$ cat src/rtl/pulse_round_robin_scheduler.sv
// pulse_round_robin_scheduler: merges per-channel pulse trains onto one shared line,
// draining saturating pending counters round-robin with a guaranteed low gap between pulses.
module pulse_round_robin_scheduler #(
    parameter int NUM_CHANNELS        = 4,
    parameter int PULSE_COUNTER_WIDTH = 6,
    parameter int GAP_CYCLES          = 1
) (
    input  logic                            clock,
    input  logic                            resetn,
    input  logic [NUM_CHANNELS-1:0]         pulse_in,
    output logic                            pulse_out,
    output logic [$clog2(NUM_CHANNELS)-1:0] pulse_source,
    output logic                            busy,
    output logic [NUM_CHANNELS-1:0]         saturated
);
    localparam int SW = $clog2(NUM_CHANNELS);
    localparam int GW = GAP_CYCLES > 1 ? $clog2(GAP_CYCLES) : 1;
    localparam int W  = PULSE_COUNTER_WIDTH;

    typedef enum logic [1:0] {IDLE, PULSE, GAP} state_t;

    state_t                         state;
    logic [GW-1:0]                  gap_count;
    logic [SW-1:0]                  ptr;
    logic [SW-1:0]                  winner;
    logic [SW-1:0]                  idx;
    logic [SW-1:0]                  next_ptr;
    logic                           found;
    logic                           grant;
    logic [NUM_CHANNELS-1:0]        nonzero;
    logic [NUM_CHANNELS-1:0]        dec;
    logic [NUM_CHANNELS-1:0][W-1:0] count;

    for (genvar i = 0; i < NUM_CHANNELS; i++) begin : g_flags
        assign nonzero[i]   = |count[i];
        assign saturated[i] = &count[i];
    end

    // First nonzero registered count at or after the pointer, wrapping.
    always_comb begin
        winner = '0;
        found  = 1'b0;
        idx    = '0;
        for (int k = 0; k < NUM_CHANNELS; k++) begin
            idx = SW'((int'(ptr) + k) % NUM_CHANNELS);
            if (!found && nonzero[idx]) begin
                found  = 1'b1;
                winner = idx;
            end
        end
    end

    assign grant    = found && (state == IDLE || (state == GAP && gap_count == '0));
    assign next_ptr = (winner == SW'(NUM_CHANNELS - 1)) ? '0 : winner + 1'b1;
    assign dec      = grant ? (NUM_CHANNELS'(1) << winner) : '0;
    assign busy     = (state != IDLE) || (|nonzero);

    // Increment is dropped at saturation unless the same edge also drains one.
    always_ff @(posedge clock or negedge resetn) begin
        if (!resetn) begin
            count <= '0;
        end else begin
            for (int c = 0; c < NUM_CHANNELS; c++)
                count[c] <= count[c] + W'(pulse_in[c] && !dec[c] && !saturated[c]) - W'(dec[c] && !pulse_in[c]);
        end
    end

    always_ff @(posedge clock or negedge resetn) begin
        if (!resetn) begin
            state        <= IDLE;
            gap_count    <= '0;
            ptr          <= '0;
            pulse_out    <= 1'b0;
            pulse_source <= '0;
        end else begin
            pulse_out <= grant;
            if (grant) begin
                state        <= PULSE;
                pulse_source <= winner;
                ptr          <= next_ptr;
            end else if (state == PULSE) begin
                state     <= GAP;
                gap_count <= GW'(GAP_CYCLES - 1);
            end else if (state == GAP) begin
                if (gap_count != '0)
                    gap_count <= gap_count - 1'b1;
                else
                    state <= IDLE;
            end
        end
    end
endmodule

$ cat config.mk
export PLATFORM = asap7
export DESIGN_NAME = pulse_round_robin_scheduler
export DESIGN_NICKNAME = d
export VERILOG_FILES = /design/src/rtl/pulse_round_robin_scheduler.sv
export SDC_FILE = /design/constraint.sdc
export NUM_CORES = 1
export LEC_CHECK = 0
export BUFFER_PORTS_ARGS = -buffer_cell BUFx2_ASAP7_75t_R
export CORE_MARGIN = 1
export CORE_UTILIZATION = 50
export CORNER = TC
export DETAILED_ROUTE_END_ITERATION = 10
export PLACE_DENSITY_LB_ADDON = 0.08
export SLEW_MARGIN = 20
export SYNTH_ARGS = -nofsm -noshare
export SYNTH_HDL_FRONTEND = slang
export SYNTH_SLANG_ARGS = --single-unit
$ cat constraint.sdc
# times in ps, capacitances in fF
create_clock -name clock -period 410 [get_ports clock]
set_input_delay 41 -clock clock [delete_from_list [all_inputs] [get_ports clock]]
set_output_delay 41 -clock clock [all_outputs]
set_load 1 [all_outputs]
; After elaboration in Yosys (flattened, before gate mapping)
; Cells that the tools add are included.
[classes]
addsub = 13
order_cmp = 4
eq_ne = 4
n_shift = 1
mux = 25
n_bitwise = 2
n_reduce_logical = 49
[ops]
columns = operator, n
row1 = 6-bit by 1-bit adder with 6-bit output, 4
row2 = 6-bit AND reduction, 4
row3 = 24-bit OR reduction, 1
row4 = 6-bit OR reduction, 4
row5 = 6-bit by 1-bit subtractor with 6-bit output, 4
row6 = 2-bit 2-to-1 mux, 9
row7 = 1-bit logical AND, 17
row8 = 1-bit zero test, 15
row9 = 2-bit by 3-bit less-than comparator with 1-bit output (second input constant), 4
row10 = 1-bit 2-to-1 mux, 11
row11 = 1-bit binary-select mux with 2-bit select, 4
row12 = 2-bit by 1-bit adder with 2-bit output (second input constant), 2
row13 = 2-bit adder (second input constant), 2
row14 = 2-bit == test (second input constant), 2
row15 = 4-bit 2-to-1 mux, 1
row16 = 2-bit AND reduction, 2
row17 = 2-bit nonzero test, 2
row18 = 1-bit by 2-bit left shift with 4-bit output (first input constant), 1
row19 = 3-bit by 1-bit != test with 1-bit output (second input constant), 1
row20 = 3-bit nonzero test, 1
row21 = 2-bit by 1-bit == test with 1-bit output (second input constant), 1
row22 = 2-bit zero test, 1
row23 = 1-bit logical OR, 2
row24 = 1-bit inverter, 2
row25 = 1-bit subtractor (second input constant), 1
[totals]
register_bits = 32
in_bits = 6
wordCells = 107

; Logic depth before layout (Yosys ltp)
; Gate-level depths: netlist of the first run.
[depth]
depth_word = 20
ltp_mapped = 16
depth_no_buf = 14

; Worst setup path before layout of the first run
; Ideal clock, no wire load.
[synth_timing]
path_kind = flip-flop to flip-flop
from = register count[1] (netlist name)
to = register count[10] (netlist name)
arrival_time_ps = 446.9
t_required_ps = 391.2
path_slack_ps = -55.7
stages_incl_launch_ff = 16
path_buffers = 2
period_less_slack_ps = 465.7
cell_sequence = DFFASRHQNx1 > AND4x2 > AND5x1 > AO21x1 > BUFx6f > INVx4 > AND3x2 > AND3x1 > BUFx6f > AOI21x1 > OR2x2 > FAx1 > INVx1 > OR4x1 > OA21x2 > XNOR2x2
[synth_between]
elab_chain_len = 20
elab_cells_between_ends = 32
[synth_lines]
columns = element, line
row1 = "start, declared", 32  ; logic [NUM_CHANNELS-1:0][W-1:0] count;
row2 = "start signal, assigned by index", 64  ; count[c] <= count[c] + W'(pulse_in[c] && !dec[c] && !saturated[c]) - W'(dec[c] && !pulse_in[c]);
row3 = 6-bit OR reduction *, 35  ; assign nonzero[i] = |count[i];
row4 = 1-bit binary-select mux with 2-bit select, 46  ; if (!found && nonzero[idx]) begin
row5 = 1-bit 2-to-1 mux (implied by the code), 46
row6 = 1-bit 2-to-1 mux, 46
row7 = 1-bit zero test, 46
row8 = 1-bit logical AND, 46
row9 = 1-bit 2-to-1 mux, 46
row10 = 1-bit zero test, 46
row11 = [... 4 more ...], --
row12 = 1-bit 2-to-1 mux *, 46
row13 = 1-bit logical AND *, 53  ; assign grant = found && (state == IDLE || (state == GAP && gap_count == '0));
row14 = via grant, 29  ; logic grant;
row15 = 4-bit 2-to-1 mux *, 55  ; assign dec = grant ? (NUM_CHANNELS'(1) << winner) : '0;
row16 = 1-bit zero test, 64
row17 = 1-bit logical AND (2 in series), 64
row18 = 6-bit by 1-bit adder with 6-bit output, 64
row19 = 6-bit by 1-bit subtractor with 6-bit output *, 64
; The timed path passes the listed nets; every way through them passes the cells marked *. The select of a mux whose other input is x is not followed.
; A chain may end at the register's enable or synchronous reset.

; Worst setup path in the final report of the first run
[layout_timing]
from = register count[3] (netlist name)
to = register count[20] (netlist name)
; Same word-level chain as after synthesis.

==> flow_metrics.env, run 1 <==
export IMPL_clk_latency_ps=53
export IMPL_power_switching_share_pct=36.8
export IMPL_placed_cells=343
export IMPL_die_h_um=9.68
export IMPL_tns_ps=-42.9
export IMPL_yosys_top_cells_count="31 x DFFASRHQNx1, 30 x INVx1, 17 x XNOR2x2"
export IMPL_netlist_top_cell_by_area="DFFASRHQNx1"
export IMPL_clk_pin_slew_ps=33
export IMPL_diodes=0
export IMPL_p_sw_uw=217
export IMPL_min_delay_path_class="input port to asynchronous set/reset pin"
export IMPL_drtIter0Drc=32
export IMPL_final_hold_viol_count=0
export IMPL_async_flop_share_pct=100
export IMPL_final_nets=319
export IMPL_crit_start="count[3]"
export IMPL_slew_violations=0
export IMPL_cts_buffer_depth=2
export IMPL_synth_area_um2=29.5
export IMPL_place_gp_congestion=0.527
export IMPL_p_leak_nw=31.4
export IMPL_clock_fmax_ghz=2.37
export IMPL_portBuffers=13
export IMPL_cts_tree="done"
export IMPL_die_w_um=9.68
export IMPL_skew_ps=5.67
export IMPL_synth_top_area_share_pct=39.9
export IMPL_layout_cells_non_filler=366
export IMPL_vias=2129
export IMPL_syn_to_final_growth_pct=32.6
export IMPL_reg2reg_from="count[3]"
export IMPL_relSlewSlack_pct=58.0
export IMPL_grt_first_pass_wirelength_um=850
export IMPL_cts_root_buf="BUFx2"
export IMPL_avgSynthCellArea_um2=0.144
export IMPL_dr_pass1_iters=2
export IMPL_powerDensity_nw_per_um2=15100
export IMPL_cp_end_kind="flip-flop"
export IMPL_clkPwrFrac_pct=8.4
export IMPL_arrival_ps=461
export IMPL_violations="setup timing"
export IMPL_ys_warn_count=1
export IMPL_ys_top_cells_by_area="DFFASRHQNx1 40%, XNOR2x2 9.3%, INVx1 4.5%"
export IMPL_numCtsBuffers=5
export IMPL_p_seq_share_pct=29.4
export IMPL_syn_inst=205
export IMPL_max_slew_worst_pin_slew_ps=135
export IMPL_path_class="flip-flop to flip-flop"
export IMPL_period_minus_slack_ps=423
export IMPL_start_util_pct=51.2
export IMPL_final_area_um2=39.1
export IMPL_worst_ir_drop_vdd_mv=2.41
export IMPL_cts_sinks=31
export IMPL_core_area_um2=57.6
export IMPL_htreeDepth=2
export IMPL_die_area_um2=93.6
export IMPL_synth_cell_types=35
export IMPL_placed_area_um2=36.7
export IMPL_setup_viol=6
export IMPL_drt_vias_per_instance=5.82
export IMPL_overflow=0
export IMPL_grt_max_degree=32
export IMPL_startpoint_type="flip-flop"
export IMPL_internal_power_uw=373
export IMPL_num_io_pins=14
export IMPL_final_util_pct=67.9
export IMPL_rows=28
export IMPL_crit_required_ps=448
export IMPL_drcViolationCount=0
export IMPL_post_drt_wl_per_cell_um=1.31
export IMPL_total_power_uw=591
export IMPL_rsz0062_at_grt="true"
export IMPL_synth_ff_type="DFFASRHQNx1"
export IMPL_maxCapViolations=0
export IMPL_yosys_cell_count_top_type="DFFASRHQNx1"
export IMPL_ys_seq_area_share_pct=39.9
export IMPL_ys_ff_latch=31
export IMPL_path_max_fanout=6
export IMPL_status="finished with violations"
export IMPL_hold_buffers=0
export IMPL_dp_hpwl_um=371
export IMPL_antenna_left=0
export IMPL_drt_wl_total_um=479
export IMPL_grt_use_total_pct=7.06
export IMPL_p_comb_share_pct=62.2
export IMPL_drive_gt1_share_pct=45.2
export IMPL_setup_slack_ps=-12.8
export IMPL_grt_pass1_vias=1971
export IMPL_fin_crit_sh_pct=103
==> per-stage QoR <==
step                      setup slack [ps]  hold WS (ps)
after floorplan                      -55.7          19.8
after global placement               -16.2          56.4
after detailed placement             -20.2          56.8
after CTS                            -14.5          8.37
after global routing                 -22.1          8.84
final                                -12.8          7.35
==> per-layer routing <==
layer / wire (um) / GRT usage, % / vias to the layer above / part of all wire (%)
M1: - / - / 850 / -
M6: 0 / 0 / 0 / 0
M5: 7 / 1.55 / 0 / 1.5
M4: 36 / 2.21 / 12 / 7.5
M2: 200 / 17.5 / 1172 / 42
M7: 0 / 0 / - / 0
M3: 235 / 13.3 / 95 / 49
==> flip-flops by register name, summed over array words and instances (netlist names) <==
register	cells
pulse_out	1
ptr	2
pulse_source	2
count	24
state	2
==> cells by family (layout without fill, tap and decap cells) <==
logic type / after synthesis / in the layout / share of synthesized area (%)
AOI/OAI and AO/OA: 40 / 40 / 14.5
xor gates and xnor gates: 21 / 21 / 11.6
adders and majority gates: 4 / 4 / 2.77
buffers and inverters: 41 / 116 / 8.02
DFF: 31 / 31 / 39.9
other: 1 / 31 / 0.148
and+or+nand+nor: 67 / 67 / 23.1
==> final timing paths <==
check / to / depth (start not counted) / slack, ps
max: count[20] / 13 / -13
min: count[15] / 1 / 7
max reg2reg: count[20] / 13 / -13
min reg2reg: state[0] / 1 / 50
max in group asynchronous: count[6] / 1 / 373
min in group clock: count[23] / 4 / 32
==> power by group through the flow <==
stage | clock network [mW] | registers (mW) | logic (mW)
final | 0.0499 | 0.174 | 0.367
after global routing | 0.0533 | 0.176 | 0.385
after CTS | 0.0509 | 0.174 | 0.359
after detailed placement | 0 | 0.177 | 0.343
after global placement | 0 | 0.176 | 0.342
after floorplan | 0 | 0.196 | 0.236
==> final cells by class <==
cell class / count / area [um^2]
Fill cell: 324 / 18.5
Multi-Input combinational cell: 132 / 15.6
Sequential cell: 31 / 11.8
Timing Repair Buffer: 74 / 6.52
Tap cell: 56 / 1.63
Inverter: 34 / 1.60
Tie cell: 31 / 1.36
Clock buffer: 5 / 0.365
Clock inverter: 3 / 0.233
==> critical path: stages (launching register included) <==
cell,delay (ps)
DFFASRHQNx1,67
AND4x2,42
AND5x1,42
AO21x2,30
INVx4,9
AND3x4,29
AND3x2,24
INVx2,10
OA21x2,24
NOR2x1,13
FAx1,27
BUFx3,26
XNOR2x2,35
XNOR2x2,28
==> cells in the final DEF, fill, tap and decap left out, types with 4 or more instances in the layout <==
cell and n:
AND2x2 11, AND3x1 8, AND4x1 4, AO21x1 10, AO21x2 4, AOI21x1 8, BUFx2 18, BUFx3 57
BUFx6f 4, DFFASRHQNx1 31, FAx1 4, INVx1 30, NAND2x1 8, OA21x2 8, OAI21x1 4, OR3x1 7
OR4x1 11, TIEHIx1 31, XNOR2x2 17
==> repair_timing <==
item | in CTS | in global routing
pin swaps | 10 | 15
setup endpoints to repair | 7 | 7
resized for setup | 7 | 2
setup buffers | 5 | 10
(Power assumes the default switching activity.)
==> run 2: changes to the inputs <==
--- a/config.mk
+++ b/config.mk
@@ -10,7 +10,7 @@
 export CORE_UTILIZATION = 50
 export CORNER = TC
 export DETAILED_ROUTE_END_ITERATION = 10
-export PLACE_DENSITY_LB_ADDON = 0.08
+export PLACE_DENSITY = 0.74
 export SLEW_MARGIN = 20
 export SYNTH_ARGS = -nofsm -noshare
 export SYNTH_HDL_FRONTEND = slang
==> run 2 against run 1 <==
Effect of this change: the run still ends with setup timing unresolved; highest routed layer unchanged; wire length up 3.8%; global-route usage is 0.23 points higher; clock-buffer cell count up 2; sequential power is essentially flat; largest power group unchanged; total power grew 3.4%; sequential cell count did not move; via count rose by 1.4%; largest cell class unchanged; clock skew fell by 0.90 ps; cell area is 0.45% higher; die area did not move; critical endpoint is now count[22].
==> flow_metrics.env, run 2 (synthesis gave the netlist of run 1 again) <==
export IMPL_clk_pin_slew_ps=30
export IMPL_worst_ir_drop_vdd_mv=3.57
export IMPL_arrival_ps=464
export IMPL_cts_root_buf="BUFx2"
export IMPL_hold_buffers=0
export IMPL_tns_ps=-80.3
export IMPL_path_class="flip-flop to flip-flop"
export IMPL_dp_slack_ps=-18.4
export IMPL_setup_slack_ps=-16.0
export IMPL_reg2reg_to="count[22]"
export IMPL_drcViolationCount=0
export IMPL_overflow=0
export IMPL_p_leak_nw=31.7
export IMPL_rsz0062_at_grt="true"
export IMPL_layout_cells_non_filler=365
export IMPL_crit_start="count[3]"
export IMPL_syn_to_final_growth_pct=33.2
export IMPL_post_drt_wl_per_cell_um=1.36
export IMPL_die_area_um2=93.6
export IMPL_largest_register_ffs=24
export IMPL_final_hold_viol_count=0
export IMPL_setup_viol=7
export IMPL_drt_vias_per_instance=5.92
export IMPL_layout_common_cells="56 x BUFx3, 31 x DFFASRHQNx1, 31 x TIEHIx1, 30 x INVx1, 18 x BUFx2"
export IMPL_crit_required_ps=448
export IMPL_num_io_pins=14
export IMPL_mostFrequentLayoutCell="BUFx3"
export IMPL_skew_ps=4.77
export IMPL_grt_pass1_vias=2106
export IMPL_htreeDepth=2
export IMPL_dp_hpwl_um=384
export IMPL_min_delay_path_class="input port to asynchronous set/reset pin"
export IMPL_startpoint_type="flip-flop"
export IMPL_max_slew_worst_pin_slew_ps=137
export IMPL_powerDensity_nw_per_um2=15600
export IMPL_period_minus_slack_ps=426
export IMPL_clk_latency_ps=50
export IMPL_drive_gt1_share_pct=44.3
export IMPL_status="finished with violations"
export IMPL_slew_violations=0
export IMPL_die_h_um=9.68
export IMPL_die_w_um=9.68
export IMPL_drt_wl_total_um=497
export IMPL_clock_fmax_ghz=2.35
export IMPL_drtIter0Drc=47
export IMPL_core_area_um2=57.6
export IMPL_reg2reg_from="count[3]"
export IMPL_endpoint="count[22]"
export IMPL_grt_first_pass_wirelength_um=866
export IMPL_grt_max_degree=32
export IMPL_grt_use_total_pct=7.29
export IMPL_cts_sinks=31
export IMPL_cts_tree="done"
export IMPL_placed_cells=343
export IMPL_fin_crit_sh_pct=104
export IMPL_ff2ff_path_depth=14
export IMPL_dr_pass1_iters=4
export IMPL_final_nets=319
export IMPL_violations="setup timing"
export IMPL_numCtsBuffers=5
export IMPL_path_max_fanout=6
export IMPL_start_util_pct=51.2
export IMPL_antenna_left=0
export IMPL_vias=2159
export IMPL_reg2reg_slack_ps=-16
export IMPL_fillers=298
export IMPL_cts_buffer_depth=2
export IMPL_relSlewSlack_pct=57.0
export IMPL_top_register="count"
export IMPL_cp_end_kind="flip-flop"
export IMPL_place_gp_congestion=0.536
export IMPL_maxCapViolations=0
export IMPL_portBuffers=13
export IMPL_diodes=0
export IMPL_rows=28
## run 2: changes by cell type in the layout (fill, tap and decap cells not counted), sizes merged
cell  before  now
BUF       79   81
INV       37   34
## run 2: worst max-delay path, stage by stage (launching register included)
cell	delay, ps
DFFASRHQNx1	65
AND4x2	42
AND5x1	41
AO21x2	29
INVx4	9
AND3x4	30
AND3x4	27
INVx2	8
OA21x2	24
NOR2x1	14
FAx1	36
OR4x1	26
INVx1	7
AO21x1	23
XNOR2x2	29
## run 2: area by class of cell
cell class / count / area [um^2] / area share (%)
multi-input combinational: 132 / 15.6 / 39.7
sequential: 31 / 11.8 / 29.9
timing repair buffer: 74 / 6.58 / 16.8
tap: 56 / 1.63 / 4.16
inverter: 34 / 1.60 / 4.09
tie: 31 / 1.36 / 3.45
clock buffer: 7 / 0.744 / 1.89
## run 2: layer usage
layer,global-route usage (%),wire length (um)
M2,15.9,195
M3,15.4,260
M4,2.07,29
M5,2.07,11
M6,0,0
M7,0,0
## run 2: timing repair
item,CTS,global route
setup buffers,13,2
setup endpoints to repair,7,8
hold endpoints to repair,0,0
pin swaps,19,18
gates resized for setup,7,1
## run 2: worst min path at each step
stage	startpoint	endpoint	slack [ps]
after floorplan	resetn	count[0]	20
after global placement	state[1]	state[0]	56
after detailed placement	state[1]	state[0]	56
after CTS	resetn	pulse_source[0]	11
after global routing	resetn	count[12]	11
final	resetn	count[20]	9
## run 2: stage by stage
stage	hold WS, ps	total power [mW]	instance area (um^2)	utilization (%)
2_1_floorplan	19.8	0.432	30.8	-
3_3_place_gp	56.1	0.516	36.7	63.7
3_5_place_dp	56.3	0.520	36.7	63.7
4_1_cts	11.3	0.608	39.0	67.8
5_1_grt	11.4	0.633	39.2	68.2
6_report	9.49	0.611	39.2	68.2
## run 2: report_power, final
group | total (mW) | leakage, nW | internal, mW | switching (mW)
Combinational | 0.377 | 25.1 | 0.215 | 0.161
Sequential | 0.175 | 5.61 | 0.149 | 0.0258
Clock | 0.0594 | 0.887 | 0.0307 | 0.0287
